Note: the PDK is modified. The flow below ran on ASAP7 with modified .lib files, in which the cells' delays, pin capacitances and power were randomly rescaled. The results are therefore not those of the original ASAP7. The other PDK files (.lef, .gds, wire RC) are unchanged.

File: src/rtl/min_max_tracker_pkg.sv
// Shared state encoding and default widths for the min/max tracker.
// Optional build macro: MIN_MAX_TRACKER_SIGNED_EN selects two's complement comparison.
package min_max_tracker_pkg;

  localparam int unsigned DEF_DATA_W = 4;
  localparam int unsigned DEF_CNT_W  = 8;

  typedef enum logic [1:0] {
    ST_IDLE  = 2'd0,
    ST_ACCUM = 2'd1,
    ST_HOLD  = 2'd2
  } state_t;

endpackage

File: src/rtl/min_max_tracker_mag_cmp.sv
// Combinational magnitude comparator: reports a<b, a>b, a==b.
// MIN_MAX_TRACKER_SIGNED_EN selects two's complement operands; unsigned otherwise.
module mag_cmp #(
  parameter int unsigned DATA_W = 4
) (
  input  logic [DATA_W-1:0] a,
  input  logic [DATA_W-1:0] b,
  output logic              lt,
  output logic              gt,
  output logic              eq
);

  // Ordering flags for the selected number representation.
  always_comb begin
`ifdef MIN_MAX_TRACKER_SIGNED_EN
    lt = $signed(a) < $signed(b);
    gt = $signed(a) > $signed(b);
`else
    lt = a < b;
    gt = a > b;
`endif
    eq = (a == b);
  end

endmodule

File: src/rtl/min_max_tracker.sv
// Frame-based running min/max tracker with valid/ready on both sides.
// Optional build macro: MIN_MAX_TRACKER_SIGNED_EN (signed sample comparison).
module min_max_tracker
  import min_max_tracker_pkg::*;
#(
  parameter int unsigned DATA_W = DEF_DATA_W,
  parameter int unsigned CNT_W  = DEF_CNT_W
) (
  input  logic              clk,
  input  logic              rst,
  input  logic              in_valid,
  output logic              in_ready,
  input  logic [DATA_W-1:0] in_data,
  input  logic              in_last,
  output logic              out_valid,
  input  logic              out_ready,
  output logic [DATA_W-1:0] out_min,
  output logic [DATA_W-1:0] out_max,
  output logic [CNT_W-1:0]  out_count,
  output logic              out_all_eq
);

  localparam logic [CNT_W-1:0] CNT_MAX = '1;

  state_t            state_q, state_d;
  logic [DATA_W-1:0] min_q, min_d;
  logic [DATA_W-1:0] max_q, max_d;
  logic [CNT_W-1:0]  count_q, count_d;
  logic              all_eq_q, all_eq_d;
  logic              out_valid_q, out_valid_d;

  logic lt_min, gt_min, eq_min;
  logic lt_max, gt_max, eq_max;
  logic accept;
  logic unused_cmp;

  mag_cmp #(.DATA_W(DATA_W)) u_cmp_min (
    .a  (in_data),
    .b  (min_q),
    .lt (lt_min),
    .gt (gt_min),
    .eq (eq_min)
  );

  mag_cmp #(.DATA_W(DATA_W)) u_cmp_max (
    .a  (in_data),
    .b  (max_q),
    .lt (lt_max),
    .gt (gt_max),
    .eq (eq_max)
  );

  // Only the "new extreme" and equality flags drive updates.
  assign unused_cmp = gt_min ^ lt_max;

  assign in_ready = (state_q != ST_HOLD);
  assign accept   = in_valid & in_ready;

  // Next-state and datapath update.
  always_comb begin
    state_d     = state_q;
    min_d       = min_q;
    max_d       = max_q;
    count_d     = count_q;
    all_eq_d    = all_eq_q;
    out_valid_d = out_valid_q;
    unique case (state_q)
      ST_IDLE: begin
        if (accept) begin
          min_d    = in_data;
          max_d    = in_data;
          count_d  = CNT_W'(1);
          all_eq_d = 1'b1;
          if (in_last) begin
            state_d     = ST_HOLD;
            out_valid_d = 1'b1;
          end else begin
            state_d = ST_ACCUM;
          end
        end
      end
      ST_ACCUM: begin
        if (accept) begin
          if (lt_min) min_d = in_data;
          if (gt_max) max_d = in_data;
          if (!(eq_min && eq_max)) all_eq_d = 1'b0;
          if (count_q != CNT_MAX) count_d = count_q + CNT_W'(1);
          if (in_last) begin
            state_d     = ST_HOLD;
            out_valid_d = 1'b1;
          end
        end
      end
      ST_HOLD: begin
        if (out_ready) begin
          state_d     = ST_IDLE;
          out_valid_d = 1'b0;
        end
      end
      default: begin
        state_d     = ST_IDLE;
        out_valid_d = 1'b0;
      end
    endcase
  end

  // State and result registers; reset drops any partial or held frame.
  always_ff @(posedge clk) begin
    if (rst) begin
      state_q     <= ST_IDLE;
      min_q       <= '0;
      max_q       <= '0;
      count_q     <= '0;
      all_eq_q    <= 1'b0;
      out_valid_q <= 1'b0;
    end else begin
      state_q     <= state_d;
      min_q       <= min_d;
      max_q       <= max_d;
      count_q     <= count_d;
      all_eq_q    <= all_eq_d;
      out_valid_q <= out_valid_d;
    end
  end

  assign out_valid  = out_valid_q;
  assign out_min    = min_q;
  assign out_max    = max_q;
  assign out_count  = count_q;
  assign out_all_eq = all_eq_q;

endmodule

File: config.mk
export PLATFORM = asap7
export DESIGN_NAME = min_max_tracker
export DESIGN_NICKNAME = d
export VERILOG_FILES = /design/src/rtl/min_max_tracker_pkg.sv /design/src/rtl/min_max_tracker_mag_cmp.sv /design/src/rtl/min_max_tracker.sv
export SDC_FILE = /design/constraint.sdc
export NUM_CORES = 1
export LEC_CHECK = 0
export BUFFER_PORTS_ARGS = -buffer_cell BUFx4_ASAP7_75t_R
export CORE_MARGIN = 2.5
export CORE_UTILIZATION = 35
export CORNER = WC
export DETAILED_ROUTE_END_ITERATION = 8
export MAX_ROUTING_LAYER = M5
export SLEW_MARGIN = 20
export SYNTH_ARGS = -nofsm -noshare
export SYNTH_HDL_FRONTEND = slang
export SYNTH_SLANG_ARGS = --single-unit
export WC_NLDM_LIB_FILES = /design/modified/asap7sc7p5t_AO_RVT_SS_nldm_211120.lib /design/modified/asap7sc7p5t_INVBUF_RVT_SS_nldm_220122.lib /design/modified/asap7sc7p5t_OA_RVT_SS_nldm_211120.lib /design/modified/asap7sc7p5t_SIMPLE_RVT_SS_nldm_211120.lib /design/modified/asap7sc7p5t_SEQ_RVT_SS_nldm_220123.lib
File: constraint.sdc
# times in ps, capacitances in fF
create_clock -name clk -period 1050 [get_ports clk]
set_input_delay 52.5 -clock clk [delete_from_list [all_inputs] [get_ports clk]]
set_output_delay 52.5 -clock clk [all_outputs]
set_load 0.5 [all_outputs]
File: asap7_excerpts/config.mk
# From asap7/config.mk (excerpt)
# A value set with ?= is a default, which the design's own settings replace.
export DONT_USE_CELLS          = *x1p*_ASAP7* *xp*_ASAP7*
export DONT_USE_CELLS          += SDF* ICG*
export PLACE_DENSITY ?= 0.60
export MIN_ROUTING_LAYER       ?= M2
export MIN_CLK_ROUTING_LAYER   ?= M4
export MAX_ROUTING_LAYER       ?= M7
File: asap7_excerpts/tech.lef
# From asap7/lef/asap7_tech_1x_201209.lef (excerpt)
LAYER M1
  TYPE ROUTING ;
  DIRECTION VERTICAL ;
  PITCH 0.036 ;
  WIDTH 0.018 ;
END M1
LAYER M2
  TYPE ROUTING ;
  DIRECTION HORIZONTAL ;
  WIDTH 0.018 ;
  PITCH 0.045 0.036 ;
END M2
LAYER M3
  TYPE ROUTING ;
  DIRECTION VERTICAL ;
  PITCH 0.036 ;
  WIDTH 0.018 ;
END M3
LAYER M4
  TYPE ROUTING ;
  DIRECTION HORIZONTAL ;
  PITCH 0.048 ;
  WIDTH 0.024 ;
END M4
LAYER M5
  TYPE ROUTING ;
  DIRECTION VERTICAL ;
  PITCH 0.048 ;
  WIDTH 0.024 ;
END M5
LAYER M6
  TYPE ROUTING ;
  DIRECTION HORIZONTAL ;
  PITCH 0.064 ;
  WIDTH 0.032 ;
END M6
LAYER M7
  TYPE ROUTING ;
  DIRECTION VERTICAL ;
  PITCH 0.064 ;
  WIDTH 0.032 ;
  TYPE ROUTING ;
  DIRECTION VERTICAL ;
END M7
# From asap7/lef/asap7sc7p5t_28_R_1x_220121a.lef (excerpt)
SITE asap7sc7p5t
  CLASS CORE ;
  SIZE 0.054 BY 0.270 ;
END asap7sc7p5t
File: asap7_excerpts/setRC.tcl
# From asap7/setRC.tcl (excerpt)
# kohm/um and fF/um, for estimates until the routed wires are extracted.
set_layer_rc -layer M2 -resistance 4.62311E-02 -capacitance 1.84542E-01
set_layer_rc -layer M3 -resistance 3.63251E-02 -capacitance 1.53955E-01
set_layer_rc -layer M4 -resistance 2.03083E-02 -capacitance 1.89434E-01
set_layer_rc -layer M5 -resistance 1.93005E-02 -capacitance 1.71593E-01
set_layer_rc -layer M6 -resistance 1.18619E-02 -capacitance 1.76146E-01
set_layer_rc -layer M7 -resistance 1.25311E-02 -capacitance 1.47030E-01
set_wire_rc -signal -resistance 3.23151E-02 -capacitance 1.73323E-01
set_wire_rc -clock -resistance 5.13971E-02 -capacitance 1.44549E-01
File: asap7_excerpts/modified/cells.lib
/* Modified .lib (not the original ASAP7 values) */
/* An excerpt, not the whole library; the values are the modified ones that the flow read. It holds,
   for a selection of cell families, the type with the most total area after synthesis of run 1.
   Some cells of the worst setup path after synthesis of run 1 are included. Some of that path's
   arcs have their delay table, with only the index points near the path's slews and loads. Of an
   arc's conditions, only those that set its delay on the path are kept. Further tables are
   examples, with their first few index points only. Units and nominal conditions, the same in each
   file, are given once. Everything else is left out. */
/* /design/modified/asap7sc7p5t_AO_RVT_SS_nldm_211120.lib (modified) */
library (asap7sc7p5t_AO_RVT_SS_nldm_211120) {
  delay_model : table_lookup;
  capacitive_load_unit (1,ff);
  leakage_power_unit : "1pW";
  time_unit : "1ps";
  voltage_unit : "1V";
  nom_voltage : 0.63;
  lu_table_template (delay_template_7x7_x1) {
    variable_1 : input_net_transition;
    variable_2 : total_output_net_capacitance;
  }
  cell (AO21x1_ASAP7_75t_R) {
    area : 0.08748;
    leakage_power () {
      value : 2616.73;
    }
    pin (Y) {
      direction : output;
      function : "(A1 * A2) + (B)";
      max_capacitance : 46.08;
      timing () {
        related_pin : "A1";
        timing_sense : positive_unate;
        timing_type : combinational;
        cell_rise (delay_template_7x7_x1) {
          index_1 ("5, 10, 20");
          index_2 ("0.72, 1.44, 2.88");
          values ( \
            "24.2851, 29.4528, 38.9737", \
            "25.5278, 30.6986, 40.2182", \
            "27.9315, 33.0685, 42.5912" \
          );
        }
      }
    }
    pin (A1) {
      direction : input;
      capacitance : 0.627697;
    }
    pin (A2) {
      direction : input;
      capacitance : 0.644467;
    }
    pin (B) {
      direction : input;
      capacitance : 0.645552;
    }
  }
}
/* /design/modified/asap7sc7p5t_INVBUF_RVT_SS_nldm_220122.lib (modified) */
library (asap7sc7p5t_INVBUF_RVT_SS_nldm_211120) {
  lu_table_template (delay_template_7x7_x1) {
    variable_1 : input_net_transition;
    variable_2 : total_output_net_capacitance;
  }
  cell (BUFx6f_ASAP7_75t_R) {
    area : 0.1458;
    leakage_power () {
      value : 8429.99;
    }
    pin (Y) {
      direction : output;
      function : "A";
      max_capacitance : 184.32;
      timing () {
        related_pin : "A";
        timing_sense : positive_unate;
        timing_type : combinational;
        cell_rise (delay_template_7x7_x1) {
          index_1 ("10, 20, 40");
          index_2 ("2.88, 5.76, 11.52");
          values ( \
            "39.0376, 45.7406, 57.3367", \
            "45.3971, 51.9329, 63.5276", \
            "56.862, 63.3562, 75.1179" \
          );
        }
      }
    }
    pin (A) {
      direction : input;
      capacitance : 1.20878;
    }
  }
  cell (INVx1_ASAP7_75t_R) {
    area : 0.04374;
    leakage_power () {
      value : 1449.67;
    }
    pin (Y) {
      direction : output;
      function : "!A";
      max_capacitance : 46.08;
      timing () {
        related_pin : "A";
        timing_sense : negative_unate;
        timing_type : combinational;
        cell_rise (delay_template_7x7_x1) {
          index_1 ("5, 10");
          index_2 ("0.72, 1.44");
          values ( \
            "16.3944, 24.1284", \
            "19.3141, 27.1014" \
          );
        }
      }
    }
    pin (A) {
      direction : input;
      capacitance : 0.648218;
    }
  }
}
/* /design/modified/asap7sc7p5t_OA_RVT_SS_nldm_211120.lib (modified) */
library (asap7sc7p5t_OA_RVT_SS_nldm_211120) {
  lu_table_template (delay_template_7x7_x1) {
    variable_1 : input_net_transition;
    variable_2 : total_output_net_capacitance;
  }
  power_lut_template (power_template_7x7_x1) {
    variable_1 : input_transition_time;
    variable_2 : total_output_net_capacitance;
  }
  cell (OA211x2_ASAP7_75t_R) {
    area : 0.11664;
    leakage_power () {
      value : 3860.92;
    }
    pin (Y) {
      direction : output;
      function : "(A1 * B * C) + (A2 * B * C)";
      max_capacitance : 92.16;
      timing () {
        related_pin : "A2";
        timing_sense : positive_unate;
        timing_type : combinational;
        cell_fall (delay_template_7x7_x1) {
          index_1 ("20, 40");
          index_2 ("1.44, 2.88");
          values ( \
            "73.9584, 82.5611", \
            "82.1321, 90.7341" \
          );
        }
      }
      internal_power () {
        related_pin : "C";
        when : "(!A1 * A2 * B)";
        rise_power (power_template_7x7_x1) {
          index_1 ("5, 10, 20");
          index_2 ("1.44, 2.88");
          values ( \
            "0.132668, 0.136144", \
            "0.132044, 0.135531", \
            "0.130945, 0.134709" \
          );
        }
      }
    }
    pin (A1) {
      direction : input;
      capacitance : 0.425367;
    }
    pin (A2) {
      direction : input;
      capacitance : 0.452519;
    }
    pin (B) {
      direction : input;
      capacitance : 0.343045;
    }
    pin (C) {
      direction : input;
      capacitance : 0.352647;
    }
  }
  cell (OA22x2_ASAP7_75t_R) {
    area : 0.1458;
    pin (Y) {
      direction : output;
      function : "(A1 * B1) + (A1 * B2) + (A2 * B1) + (A2 * B2)";
      max_capacitance : 92.16;
      timing () {
        related_pin : "B1";
        timing_sense : positive_unate;
        timing_type : combinational;
        when : "(A1 * !A2 * !B2)";
        cell_fall (delay_template_7x7_x1) {
          index_1 ("40, 80, 160, 320");
          index_2 ("1.44, 2.88");
          values ( \
            "68.1323, 76.0575", \
            "80.2573, 88.4016", \
            "97.7068, 106.409", \
            "121.997, 131.559" \
          );
        }
      }
    }
    pin (A1) {
      direction : input;
      capacitance : 0.475178;
    }
    pin (A2) {
      direction : input;
      capacitance : 0.511039;
    }
    pin (B1) {
      direction : input;
      capacitance : 0.433105;
    }
    pin (B2) {
      direction : input;
      capacitance : 0.48254;
    }
  }
}
/* /design/modified/asap7sc7p5t_SIMPLE_RVT_SS_nldm_211120.lib (modified) */
library (asap7sc7p5t_SIMPLE_RVT_SS_nldm_211120) {
  lu_table_template (delay_template_7x7_x1) {
    variable_1 : input_net_transition;
    variable_2 : total_output_net_capacitance;
  }
  power_lut_template (power_template_7x7_x1) {
    variable_1 : input_transition_time;
    variable_2 : total_output_net_capacitance;
  }
  cell (AND2x2_ASAP7_75t_R) {
    area : 0.08748;
    leakage_power () {
      value : 2484.31;
    }
    pin (Y) {
      direction : output;
      function : "(A * B)";
      max_capacitance : 92.16;
      timing () {
        related_pin : "A";
        timing_sense : positive_unate;
        timing_type : combinational;
        cell_rise (delay_template_7x7_x1) {
          index_1 ("5, 10");
          index_2 ("1.44, 2.88, 5.76");
          values ( \
            "33.148, 39.7945, 51.5011", \
            "34.8184, 41.4616, 53.1764" \
          );
        }
      }
    }
    pin (A) {
      direction : input;
      capacitance : 0.545945;
    }
    pin (B) {
      direction : input;
      capacitance : 0.598273;
    }
  }
  cell (NAND2x1_ASAP7_75t_R) {
    area : 0.08748;
    leakage_power () {
      value : 1856.22;
    }
    pin (Y) {
      direction : output;
      function : "(!A) + (!B)";
      max_capacitance : 46.08;
      timing () {
        related_pin : "B";
        timing_sense : negative_unate;
        timing_type : combinational;
        cell_rise (delay_template_7x7_x1) {
          index_1 ("20, 40");
          index_2 ("0.72, 1.44, 2.88");
          values ( \
            "23.8653, 30.3548, 43.339", \
            "31.4235, 39.9673, 53.3426" \
          );
        }
      }
    }
    pin (A) {
      direction : input;
      capacitance : 0.767666;
    }
    pin (B) {
      direction : input;
      capacitance : 0.767289;
    }
  }
  cell (NOR2x1_ASAP7_75t_R) {
    area : 0.08748;
    leakage_power () {
      value : 2042.32;
    }
    pin (Y) {
      direction : output;
      function : "(!A * !B)";
      max_capacitance : 46.08;
      timing () {
        related_pin : "A";
        timing_sense : negative_unate;
        timing_type : combinational;
        cell_rise (delay_template_7x7_x1) {
          index_1 ("5, 10");
          index_2 ("0.72, 1.44, 2.88");
          values ( \
            "20.6382, 27.5203, 41.1344", \
            "23.0537, 29.9869, 43.6569" \
          );
        }
      }
    }
    pin (A) {
      direction : input;
      capacitance : 0.82738;
    }
    pin (B) {
      direction : input;
      capacitance : 0.840976;
    }
  }
  cell (OR3x1_ASAP7_75t_R) {
    area : 0.08748;
    leakage_power () {
      value : 1189.72;
    }
    pin (Y) {
      direction : output;
      function : "(A) + (B) + (C)";
      max_capacitance : 46.08;
      timing () {
        related_pin : "A";
        timing_sense : positive_unate;
        timing_type : combinational;
        cell_rise (delay_template_7x7_x1) {
          index_1 ("5, 10");
          index_2 ("0.72, 1.44, 2.88");
          values ( \
            "21.5609, 27.023, 37.4896", \
            "23.5155, 29.0045, 39.5204" \
          );
        }
      }
    }
    pin (A) {
      direction : input;
      capacitance : 0.455819;
    }
    pin (B) {
      direction : input;
      capacitance : 0.424049;
    }
    pin (C) {
      direction : input;
      capacitance : 0.424482;
    }
  }
  cell (XOR2x2_ASAP7_75t_R) {
    area : 0.16038;
    leakage_power () {
      value : 3949.84;
    }
    pin (Y) {
      direction : output;
      function : "(A * !B) + (!A * B)";
      max_capacitance : 92.16;
      timing () {
        related_pin : "A";
        timing_sense : positive_unate;
        timing_type : combinational;
        when : "!B";
        cell_rise (delay_template_7x7_x1) {
          index_1 ("5, 10");
          index_2 ("1.44, 2.88");
          values ( \
            "36.9321, 43.7584", \
            "38.5606, 45.3723" \
          );
        }
      }
      internal_power () {
        related_pin : "B";
        when : "!A";
        rise_power (power_template_7x7_x1) {
          index_1 ("5, 10, 20");
          index_2 ("1.44, 2.88");
          values ( \
            "0.12836, 0.132287", \
            "0.127572, 0.13134", \
            "0.126507, 0.130125" \
          );
        }
      }
    }
    pin (A) {
      direction : input;
      capacitance : 1.04212;
    }
    pin (B) {
      direction : input;
      capacitance : 1.10842;
    }
  }
}
/* /design/modified/asap7sc7p5t_SEQ_RVT_SS_nldm_220123.lib (modified) */
library (asap7sc7p5t_SEQ_RVT_SS_nldm_220123) {
  lu_table_template (delay_template_7x7) {
    variable_1 : input_net_transition;
    variable_2 : total_output_net_capacitance;
  }
  power_lut_template (passive_power_template_7x1) {
    variable_1 : input_transition_time;
  }
  cell (DFFHQNx1_ASAP7_75t_R) {
    area : 0.2916;
    leakage_power () {
      value : 3274.17;
    }
    pin (QN) {
      direction : output;
      function : "IQN";
      max_capacitance : 46.08;
      timing () {
        related_pin : "CLK";
        timing_sense : non_unate;
        timing_type : rising_edge;
        cell_fall (delay_template_7x7) {
          index_1 ("5, 10, 20");
          index_2 ("2.88, 5.76, 11.52");
          values ( \
            "159.883, 193.583, 248.805", \
            "163.107, 196.817, 252.03", \
            "169.496, 203.219, 258.335" \
          );
        }
      }
    }
    pin (CLK) {
      direction : input;
      capacitance : 0.451104;
      internal_power () {
        when : "(!D * !QN)";
        fall_power (passive_power_template_7x1) {
          index_1 ("5, 10");
          values ( \
            "0.424224, 0.422247" \
          );
        }
      }
    }
    pin (D) {
      direction : input;
      capacitance : 0.529973;
    }
    ff (IQN,IQNN) {
      clocked_on : "CLK";
      next_state : "!D";
    }
  }
}
Results with the modified .lib:
After elaboration in Yosys (flattened, before gate mapping)
Cells that the tools add are included.

word-level totals
  logic and storage cells = 61
  register bits = 20
  input bits = 9

cells by class
  reduce and logical (&&, ||, !) cells = 10
  $lt $le $gt $ge = 2
  equality and inequality tests = 16
  bitwise operators = 1
  add/subtract/negate cells = 1
  mux-type cells = 25

operators by type and width
  cell                                                             number
  8-bit two-way mux                                                3
  4-bit two-way mux                                                5
  4-bit AND reduction                                              5
  2-bit != test, second input constant                             9
  4-bit one-hot mux with 2 select lines                            2
  8-bit one-hot mux with 2 select lines                            1
  2-bit two-way mux                                                5
  8-bit by 1-bit adder with 8-bit output, second input constant    1
  4-bit == test                                                    2
  8-bit != test, second input constant                             1
  1-bit two-way mux                                                6
  2-bit one-hot mux with 3 select lines                            1
  4-bit greater-than comparator                                    1
  4-bit less-than comparator                                       1
  2-bit by 1-bit != test with 1-bit output, second input constant  2
  1-bit one-hot mux with 2 select lines                            2
  3-bit AND reduction                                              1
  2-bit by 1-bit == test with 1-bit output, second input constant  1
  2-bit == test, second input constant                             1
  2-bit logical NOT                                                1
  2-bit nonzero test                                               1
  2-bit OR reduction                                               1
  1-bit bitwise AND                                                1
  1-bit logical AND                                                1

Longest topological paths before layout
Gate-level depths: netlist of run 1.

  depth in word-level cells = 5
  gate-level depth with buffers = 8

By module
From an unflattened synthesis of run 1, not the netlist that was laid out.

second synthesis, totals
  cells, all modules = 161
  area, all modules = 19.362 µm²

by module, submodules not included
  module           cells each  sequential area each (µm²)  area an instance (µm²)  instances
  min_max_tracker  125         5.832                       15.717                  1
  mag_cmp          18          0.000                       1.822                   2

Worst setup path before layout of run 1
Ideal clock, no wire load.

  path kind = reg2reg
  start point = register min_q[1], in the netlist out_min[1]
  end point = register min_q[1], in the netlist out_min[1]
  data arrival time = 567.1 ps
  cell stages (with the launch flop) = 8
  path slack = 432.2 ps
  period minus slack after synthesis = 617.8 ps
  buffers on the path = 2
  cell sequence = DFFHQNx1 -> OA22x2 -> OA211x2 -> OA21x2 -> BUFx6f -> NAND2x1 -> OA211x2 -> BUFx6f

on the way
  cells in the longest elaborated chain, start to end = 3

ends and longest elaborated chain
  what                                  line                           RTL
  start, declared                       min_max_tracker.sv:26          logic [DATA_W-1:0] min_q, min_d;
  start signal, assigned                min_max_tracker.sv:118         min_q <= min_d;
  4-bit less-than comparator            min_max_tracker_mag_cmp.sv:19  lt = a < b;
  2-bit != test (no source line)        -
  4-bit AND reduction (no source line)  -

No other way between the ends.
A chain may end at the register's enable or synchronous reset.

Worst setup path after layout of run 1
  start point = register state_q[1]
  end point = register count_q[0], in the netlist out_count[0]

on the way
  cells in the longest elaborated chain, start to end = 4

ends and longest elaborated chain
  what                                  line                    RTL
  start, declared                       min_max_tracker.sv:25   state_t state_q, state_d;
  start signal, assigned                min_max_tracker.sv:117  state_q <= state_d;
  2-bit != test                         min_max_tracker.sv:56   assign in_ready = (state_q != ST_HOLD);
  1-bit bitwise AND                     min_max_tracker.sv:57   assign accept = in_valid & in_ready;
  2-bit != test (no source line)        -
  4-bit AND reduction (no source line)  -
  end signal, assigned                  min_max_tracker.sv:120  count_q <= count_d;
  end, declared                         min_max_tracker.sv:28   logic [CNT_W-1:0] count_q, count_d;

Parallel ways exist; a longest one is shown, timed or not.

Cells and area after synthesis of run 1, for the excerpt's cell types
cells by type
  library cell                   number  total area (µm²)
  DFFHQNx1                       20      5.832
  OA211x2                        12      1.400
  XOR2x2                         8       1.283
  AO21x1                         14      1.225
  BUFx6f                         8       1.166
  INVx1                          24      1.050
  NAND2x1                        9       0.787
  AND2x2                         5       0.437
  NOR2x1                         5       0.437
  OR3x1                          5       0.437
  OA22x2                         1       0.146
  types not in the excerpt (19)  39      4.228
  total                          150     18.429

Cell delays on the worst setup path before layout of run 1
Ideal clock, no wire load.

start of the path
  path kind = reg2reg
  launch clock arrival = 0.0 ps

arc by arc
  library cell  arc      edge in and out  slew at the input (ps)  load (fF)  cell delay (ps)
  DFFHQNx1      CLK->QN  rise->fall       0.0                     3.52       164.1
  OA22x2        B1->Y    fall->fall       107.7                   0.45       80.6
  OA211x2       A2->Y    fall->fall       23.3                    0.48       69.6
  OA21x2        A1->Y    fall->fall       27.6                    1.21       57.6
  BUFx6f        A->Y     fall->fall       23.7                    4.88       56.4
  NAND2x1       B->Y     fall->rise       27.3                    0.34       22.8
  OA211x2       B->Y     rise->rise       51.9                    1.21       70.0
  BUFx6f        A->Y     rise->rise       30.2                    0.53       45.9

end of the path
  data arrival time = 567.1 ps
  required time = 999.3 ps
  path slack = 432.2 ps

Results with the modified .lib:
==> results.md, run 1 <==
* Maximum cell stage delay along the critical path at 199 ps
* Top FF cell, synth: DFFHQNx1_ASAP7_75t_R
* Wire length of the first global-routing pass at 607 µm
* Outcome: complete, no violations
* Critical path, cell by cell: INVx1, NOR2x1, OA211x2, AOI21x1
* M3 usage in global routing at 5.73%
* Number of resized instances in the post-cts repair step at 0
* Worst skew pair latency at 126 ps
* Final routed DRC violation total at 0
* Drt pass-1 iters at 3
* Slew of the pin with the lowest slew margin at 173 ps
* Final antenna-violating net count at 0
* Die H at 12.3 µm
* Required time reported for the critical path endpoint at 1146 ps
* Hold buffer count at CTS at 3
* Highest attainable clock frequency at 1650 MHz
* Register clock-pin slew on the reported worst setup and hold paths at 89 ps
* Detailed placement HPWL at 295 µm
* Average routed wire per standard cell at 1.65 µm
* Final net count at 181
* Worst slew margin relative to its limit at 46.0%
* Total Routed Length at 366 µm
* Max rail drop VDD at 470 µV
* Final cell count without fillers at 222
* Max Root-Sink Buffers at 2
* Final design instance area without fill at 21.6 µm²
* Worst path top cell family by delay: flip-flops
* DR iter-0 viols at 37
* Total of warnings raised by yosys at 1
* Maximum net fanout on the critical path at 8
* Fin. max-slew vios at 0
* Number of cell rows at 26
* Share of synthesized registers carrying an async set or reset at 0%
* Top cells by area in the synthesized netlist: DFFHQNx1_ASAP7_75t_R (32%), OA211x2_ASAP7_75t_R (7.6%), XOR2x2_ASAP7_75t_R (7.0%), AO21x1_ASAP7_75t_R (6.6%), BUFx6f_ASAP7_75t_R (6.3%)
* Via density per instance at 5.88
* Setup total negative slack at 0 ps
* Area of the die at 150 µm²
* Commonest cells in the netlist: INVx1_ASAP7_75t_R (24), DFFHQNx1_ASAP7_75t_R (20), AO21x1_ASAP7_75t_R (14)
* Final hold violations at 0
* CP bufs+invs at 1
* H-tree level count at 1
* Initial cell density of the core at 36.6%
* Share of the synthesized area in the top cell type at 31.6%
* CTS sink cnt at 20
* Largest net degree at the start of global routing at 21
* CORE AREA at 50.4 µm²
* Horizontal die dimension at 12.3 µm
* Cells after synthesis at 150
* I/O Pins at 28
* CP arrival at 701 ps
* Setup Skew at 10.4 ps
* Leakage at 373 nW
* Number of buffers inserted by post-CTS setup repair at 0
* Setup repair after global routing missed its margin: no
* Top cell type by total area after synthesis: DFFHQNx1_ASAP7_75t_R
* Post-synthesis net count at 159
* Ant diodes at 0
* Via count of the first global-routing pass at 1239
* Final period utilization at 57.7%
* Layout cell share with drive strength beyond 1 at 41.2%
* Post-synthesis instance area at 18.4 µm²
* CP max stage cell: DFFHQNx1_ASAP7_75t_R
* GRT Residual Overflow at 0
* Count of cell types in the netlist at 30
* PwrDens at 1960 nW/µm²
* Global route hottest layer: M2
* Cell with the most instances after synthesis: INVx1_ASAP7_75t_R
* Sequential fraction of the synthesis area at 31.6%
* Shortest clock period the worst path allows after layout at 606 ps
* M2 track demand over resource in global routing at 6.20%
* Setup Slack @ Placement at 473 ps
* Min-Delay Path Class: in -> reg
* Critical Path Source Type: register
* Clock tree root buffer cell: BUFx2_ASAP7_75t_R
* Post-DP Area at 21.1 µm²
* Tightest hold margin at 12.7 ps
* Element type at the critical path end: register
* Area growth from synthesis to layout at 17.2%
* Total GRT Usage at 3.99%
* Final count of negative-setup-slack endpoints at 0
* Register bit count reported by yosys at 20
* Final Wtd Congestion at 0.579
* CTS tree: done
* Startpoint-to-endpoint class of the critical path: reg -> reg
* Inserted Clock Buffers at 3
* Number of I/O port buffers at 27
* # Max-Cap Violations at 0
* GR M4 Demand/Resource at 1.97%
* Placed Cells incl. Taps at 215
* Total number of vias at 1305
* Setup slack of the critical path after layout at 444 ps
* Syn_area_per_cell at 0.123 µm²
==> layer usage <==
layer  vias to the layer above  wire, µm
M7                           -         0
M6                           0         0
M1                         547         -
M5                           0        14
M2                         677       134
M4                          16        46
M3                          65       171
==> per-stage QoR <==
step                      power [mW]  util (%)
after floorplan               0.0326         -
final                         0.0422      42.8
after detailed placement      0.0343      41.8
after CTS                     0.0427      42.7
after global routing          0.0442      42.8
after global placement        0.0342      41.8
==> cells in the final DEF, fill, tap and decap left out, drive strengths merged, types with 2 or more instances in the layout <==
cell     n
OA21     2
XOR2     8
OA211   12
AND3     5
OR2      4
NAND2    9
OAI21    4
DFFHQN  20
AND2     5
OR3      5
INV     24
OR5      2
BUF     35
AO32     5
NOR2     5
AND4     2
AO21    14
==> sequential cells by signal, summed over array words and instances, names as in the netlist <==
signal / count
out_min: 4
out_count: 8
out_valid: 1
out_max: 4
out_all_eq: 1
state_q: 2
==> worst reg2reg max path, delay by kind of cell, from the launching register on <==
kind | cells | stage delay (ps)
AOI/OAI and AO/OA | 2 | 178
buffers and inverters | 1 | 88
DFF | 1 | 199
and+or+nand+nor | 1 | 111
==> worst paths after layout <==
path / from / end / slack, ps / cells past startpoint
max: state_q[1] / out_count[0] / 444 / 4
min reg2reg: out_count[5] / out_count[5] / 175 / 2
min: in_data[0] / out_min[0] / 13 / 2
max reg2reg: state_q[1] / out_count[0] / 444 / 4
==> area by class of cell <==
| cell class | instances | area [µm²] |
|---|---|---|
| Fill cell | 264 | 28.8 |
| Multi-Input combinational cell | 91 | 9.86 |
| Sequential cell | 20 | 5.83 |
| Timing Repair Buffer | 32 | 3.12 |
| Tap cell | 52 | 1.52 |
| Inverter | 24 | 1.05 |
| Clock buffer | 3 | 0.219 |
==> logic make-up (layout without fill, tap and decap cells) <==
kind of cell | count (synthesis) | in the layout | synth area share (%)
xor+xnor | 9 | 9 | 7.83
flops | 20 | 20 | 31.6
buf+inv | 39 | 59 | 14.9
compound gates | 43 | 43 | 26.2
simple gates | 39 | 39 | 19.5
==> power by group <==
part	total (mW)	internal, mW	switching (mW)
logic	0.0141	0.00871	0.00503
registers	0.0198	0.0181	0.00158
clock network	0.00840	0.00314	0.00525
Note: power is estimated with default switching activity, not from simulation.
==> run 2: changes to the inputs <==
==> constraint.sdc (replaced) <==
# times in ps, capacitances in fF
create_clock -name clk -period 590 [get_ports clk]
set_input_delay 29.5 -clock clk [delete_from_list [all_inputs] [get_ports clk]]
set_output_delay 29.5 -clock clk [all_outputs]
set_load 0.5 [all_outputs]
Results with the modified .lib:
==> run 2 against run 1 <==
Effect of this change:
- register-to-register slack worse by 430 ps
- fmax up 6.1%
- count of clock-buffer cells in the layout unchanged
- clock power up 76%
- critical path depth up 1
- flip-flop and latch count unchanged
- sequential share of layout area down 1.4 points
- sequential power up 75%
- largest cell class unchanged
- largest power group unchanged
==> results.md, run 2 (synthesized netlist as in run 1, its figures left out) <==
* Largest register FFs at 8
* GRT Residual Overflow at 0
* Drt pass-1 iters at 3
* Worst path top cell family by delay: flip-flops
* Slew of the pin with the lowest slew margin at 142 ps
* CORE AREA at 50.4 µm²
* Die H at 12.3 µm
* Element type at the critical path end: register
* Min-Delay Path Class: in -> reg
* Final routed DRC violation total at 0
* Worst skew pair latency at 124 ps
* CP max stage cell: DFFHQNx1_ASAP7_75t_R
* Via density per instance at 5.80
* Area of the die at 150 µm²
* Final net count at 197
* Horizontal die dimension at 12.3 µm
* Clock tree root buffer cell: BUFx2_ASAP7_75t_R
* I/O Pins at 28
* Setup repair after global routing missed its margin: no
* Inserted Clock Buffers at 3
* Total number of vias at 1380
* Final antenna-violating net count at 0
* Via count of the first global-routing pass at 1348
* Required time reported for the critical path endpoint at 695 ps
* Maximum net fanout on the critical path at 5
* Critical path, cell by cell: XNOR2x2, OR5x1, AO211x2, NAND2x1, OA211x2
* H-tree level count at 1
* Critical Path Source Type: register
* Final hold violations at 0
* Area growth from synthesis to layout at 23.7%
* CTS tree: done
* CTS sink cnt at 20
* Final Power at 0.0772 mW
* Leakage at 402 nW
* Max rail drop VDD at 703 µV
* CP bufs+invs at 0
* Wire length of the first global-routing pass at 607 µm
* Average routed wire per standard cell at 1.62 µm
* Commonest non-fill, non-tap cell in the layout: BUFx4_ASAP7_75t_R
* Detailed placement HPWL at 311 µm
* Total Routed Length at 385 µm
* Setup total negative slack at 0 ps
* Max Root-Sink Buffers at 2
* Register clock-pin slew on the reported worst setup and hold paths at 88 ps
* Layout cell share with drive strength beyond 1 at 47.3%
* Final design instance area without fill at 22.8 µm²
* Maximum cell stage delay along the critical path at 211 ps
* Number of I/O port buffers at 27
* Highest attainable clock frequency at 1750 MHz
* Total GRT Usage at 4.02%
* Final Wtd Congestion at 0.565
* Ant diodes at 0
* Initial cell density of the core at 36.6%
* Placed Cells incl. Taps at 224
* Shortest clock period the worst path allows after layout at 571 ps
* Setup Skew at 9.75 ps
* Final cell count without fillers at 238
* Largest net degree at the start of global routing at 17
* Commonest non-fill, non-tap cells in the layout: BUFx4_ASAP7_75t_R (27), BUFx2_ASAP7_75t_R (24), INVx1_ASAP7_75t_R (22), DFFHQNx1_ASAP7_75t_R (20), AO21x1_ASAP7_75t_R (14)
* Number of cell rows at 26
* Startpoint-to-endpoint class of the critical path: reg -> reg
* Outcome: complete, no violations
* Fin. max-slew vios at 0
* CP arrival at 676 ps
* PwrDens at 3390 nW/µm²
* Worst slew margin relative to its limit at 55.6%
* DR iter-0 viols at 38
* Final count of negative-setup-slack endpoints at 0
* # Max-Cap Violations at 0
* Post-DP Area at 21.7 µm²
* Final period utilization at 96.8%
-- run 2: changes by cell type in the layout (fill, tap and decap cells not counted), sizes merged --
cell  previous run  this run
BUF             35        51
-- run 2: report_power, final --
| group | switching (mW) | leakage [nW] | internal [mW] | total [mW] |
|---|---|---|---|---|
| Sequential | 0.00240 | 56.5 | 0.0323 | 0.0347 |
| Clock | 0.00921 | 4.21 | 0.00559 | 0.0148 |
| Combinational | 0.0100 | 341 | 0.0172 | 0.0276 |
-- run 2: area by class of cell --
class,instances,area [µm²]
inverter,24,1.08
timing repair buffer,48,4.29
sequential,20,5.83
tap,52,1.52
clock buffer,3,0.219
fill,267,27.6
multi-input combinational,91,9.86
-- run 2: metal layers --
metal,routed length [µm],GRT usage [%]
M2,145,6.02
M3,182,5.99
M4,39,1.89
M5,17,1.20
M6,0,-
M7,0,-
-- run 2: timing repair --
item                       CTS  global route
setup buffers                0             1
hold buffers                 9             1
setup endpoints to repair    0             2
hold endpoints to repair    12             1
gates resized for setup      0             2
-- run 2: final timing paths --
kind                        to  cells after the start  slack (ps)    startpoint
hold / removal    out_count[4]                      5          13           rst
setup / recovery    out_max[2]                      5          19    out_max[2]
setup reg to reg    out_max[2]                      5          19    out_max[2]
hold reg to reg   out_count[5]                      2         175  out_count[5]
-- run 2: worst reg2reg max path, stage delays in order (launching register included) --
cell	delay (ps)
DFFHQNx1_ASAP7_75t_R	211
XNOR2x2_ASAP7_75t_R	82
OR5x1_ASAP7_75t_R	83
AO211x2_ASAP7_75t_R	49
NAND2x1_ASAP7_75t_R	46
OA211x2_ASAP7_75t_R	79
-- run 2: per-stage QoR --
| step | util, % | hold slack (ps) | setup slack, ps |
|---|---|---|---|
| 2_1_floorplan | - | 33.2 | -27.8 |
| 5_1_grt | 45.2 | 6.51 | 5.27 |
| 3_3_place_gp | 43.1 | 102 | 47.2 |
| 6_report | 45.2 | 13.4 | 19.0 |
| 4_1_cts | 44.9 | 5.04 | 3.16 |
| 3_5_place_dp | 43.1 | 102 | 34.2 |
==> run 3: changes to the inputs <==
--- a/config.mk
+++ b/config.mk
@@ -11,6 +11,7 @@
 export CORNER = WC
 export DETAILED_ROUTE_END_ITERATION = 8
 export MAX_ROUTING_LAYER = M5
+export SETUP_SLACK_MARGIN = 50.0
 export SLEW_MARGIN = 20
 export SYNTH_ARGS = -nofsm -noshare
 export SYNTH_HDL_FRONTEND = slang
Results with the modified .lib:
==> run 3 against run 2 <==
Effect of this change:
- hold slack is essentially flat
- wire length is 2.9% higher
- register-to-register slack gained 10 ps
- clock power rose by 16%
- global-route usage increased by 0.20 points
- largest cell class unchanged
==> results.md, run 3 (synthesized netlist as in run 1, its figures left out) <==
* Clock tree root buffer cell: BUFx2_ASAP7_75t_R
* Via count of the first global-routing pass at 1347
* Max Root-Sink Buffers at 2
* Final net count at 211
* Layout cell share with drive strength beyond 1 at 55.2%
* Leakage at 468 nW
* CORE AREA at 50.4 µm²
* Worst skew pair latency at 134 ps
* Total number of vias at 1418
* Shortest clock period the worst path allows after layout at 561 ps
* Total GRT Usage at 4.23%
* # Max-Cap Violations at 0
* Die H at 12.3 µm
* Area growth from synthesis to layout at 33.0%
* Flop pwr share at 41.8%
* Slew of the pin with the lowest slew margin at 156 ps
* M4 wirelength from detailed routing at 44 µm
* Critical Path Source Type: register
* Final period utilization at 95.1%
* Commonest non-fill, non-tap cells in the layout: BUFx2_ASAP7_75t_R (28), DFFHQNx1_ASAP7_75t_R (20), BUFx4_ASAP7_75t_R (17), INVx1_ASAP7_75t_R (15), AO21x1_ASAP7_75t_R (14)
* M3 wire len at 195 µm
* Pint at 0.0586 mW
* Horizontal die dimension at 12.3 µm
* Startpoint-to-endpoint class of the critical path: reg -> reg
* Number of cell rows at 26
* Detailed placement HPWL at 306 µm
* Sw power at 0.0243 mW
* Max rail drop VDD at 883 µV
* Drt pass-1 iters at 3
* Register clock-pin slew on the reported worst setup and hold paths at 107 ps
* Gate power share at 37.6%
* H-tree level count at 1
* Setup repair after global routing missed its margin: yes
* Largest register FFs at 8
* Final antenna-violating net count at 0
* PwrDens at 3400 nW/µm²
* Setup slack of the most critical reg-to-reg path at 29 ps
* Required time reported for the critical path endpoint at 696 ps
* CP arrival at 667 ps
* Number of I/O port buffers at 27
* Average routed wire per standard cell at 1.57 µm
* Total Routed Length at 396 µm
* GRT Residual Overflow at 0
* Element type at the critical path end: register
* Final hold violations at 0
* Final routed DRC violation total at 0
* I/O Pins at 28
* Setup total negative slack at 0 ps
* Outcome: complete, no violations
* Final Power at 0.0834 mW
* CTS sink cnt at 20
* R2R depth at 5
* Maximum net fanout on the critical path at 5
* Setup Skew at 14.5 ps
* Filler cell count in the final layout at 250
* Worst slew margin relative to its limit at 51.1%
* CTS tree: done
* Fin. max-slew vios at 0
* Commonest non-fill, non-tap cell in the layout: BUFx2_ASAP7_75t_R
* Final count of negative-setup-slack endpoints at 0
* Via density per instance at 5.60
* Initial cell density of the core at 36.6%
* Min-Delay Path Class: in -> reg
* Final Wtd Congestion at 0.569
* Number of stages on the worst hold path at 5
* Wire length of the first global-routing pass at 644 µm
* Net switching fraction of the power at 29.2%
* Inserted Clock Buffers at 3
* Area of the die at 150 µm²
* DR iter-0 viols at 50
* Ant diodes at 0
* Wire length the detailed router placed on M2 at 146 µm
* Largest net degree at the start of global routing at 13
* Highest attainable clock frequency at 1780 MHz
* Part of the total power dissipated in the clock network at 20.7%
[run 3: changes by cell type in the layout (fill, tap and decap cells not counted), sizes merged]
cell	previous run	this run
INV	24	25
BUF	51	65
[run 3: timing repair]
action | 4_1_cts | 5_1_grt
setup endpoints to repair | 22 | 28
setup buffers | 9 | 8
pin swaps | 17 | 9
resized for setup | 13 | 17
hold buffers | 11 | 0
hold endpoints to repair | 14 | 0
[run 3: path summary, 6_finish.rpt]
path	startpoint	endpoint
worst max-delay path	out_max[3]	out_max[0]
worst min-delay path	in_last	state_q[0]
worst max register to register	out_max[3]	out_max[0]
worst min register to register	out_count[5]	out_count[5]
[run 3: critical path: stages, from the launching register on]
cell                  delay (ps)
DFFHQNx1_ASAP7_75t_R         230
AND2x2_ASAP7_75t_R            73
OR5x1_ASAP7_75t_R             79
AO211x2_ASAP7_75t_R           53
NAND2x2_ASAP7_75t_R           35
OA211x2_ASAP7_75t_R           64
[run 3: area by class of cell]
type | count | area (µm²) | area share [%]
Sequential cell | 20 | 5.83 | 23.8
Timing Repair Buffer | 62 | 5.74 | 23.4
Clock buffer | 3 | 0.219 | 0.892
Inverter | 24 | 1.21 | 4.94
Clock inverter | 1 | 0.0729 | 0.297
Tap cell | 52 | 1.52 | 6.19
Multi-Input combinational cell | 91 | 9.91 | 40.5
[run 3: metal layers]
| metal | track usage [%] | vias up | share of wire, % |
|---|---|---|---|
| M2 | 6.37 | 732 | 37 |
| M1 | - | 608 | - |
| M3 | 6.51 | 62 | 49 |
| M6 | - | 0 | 0 |
| M7 | - | - | 0 |
| M5 | 0.707 | 0 | 2.5 |
| M4 | 2.18 | 16 | 11 |
[run 3: power groups by stage]
stage / Clock (mW) / Sequential (mW) / Combinational [mW]
6_report: 0.0172 / 0.0349 / 0.0313
5_1_grt: 0.0189 / 0.0352 / 0.0329
4_1_cts: 0.0177 / 0.0348 / 0.0301
3_5_place_dp: 0 / 0.0359 / 0.0263
3_3_place_gp: 0 / 0.0358 / 0.0261
2_1_floorplan: 0 / 0.0360 / 0.0224
[run 3: through the flow]
stage / hold WS, ps / util, % / area [µm²] / worst slack, ps / cells
floorplan: 33.2 / - / 18.5 / -27.8 / 150
global placement: 103 / 42.9 / 21.6 / 48.2 / 221
detailed placement: 102 / 42.9 / 21.6 / 42.8 / 221
CTS: 10.4 / 46.8 / 23.6 / 31.5 / 245
global route: 5.64 / 48.6 / 24.5 / 13.3 / 253
finish: 13.4 / 48.6 / 24.5 / 29.1 / 253
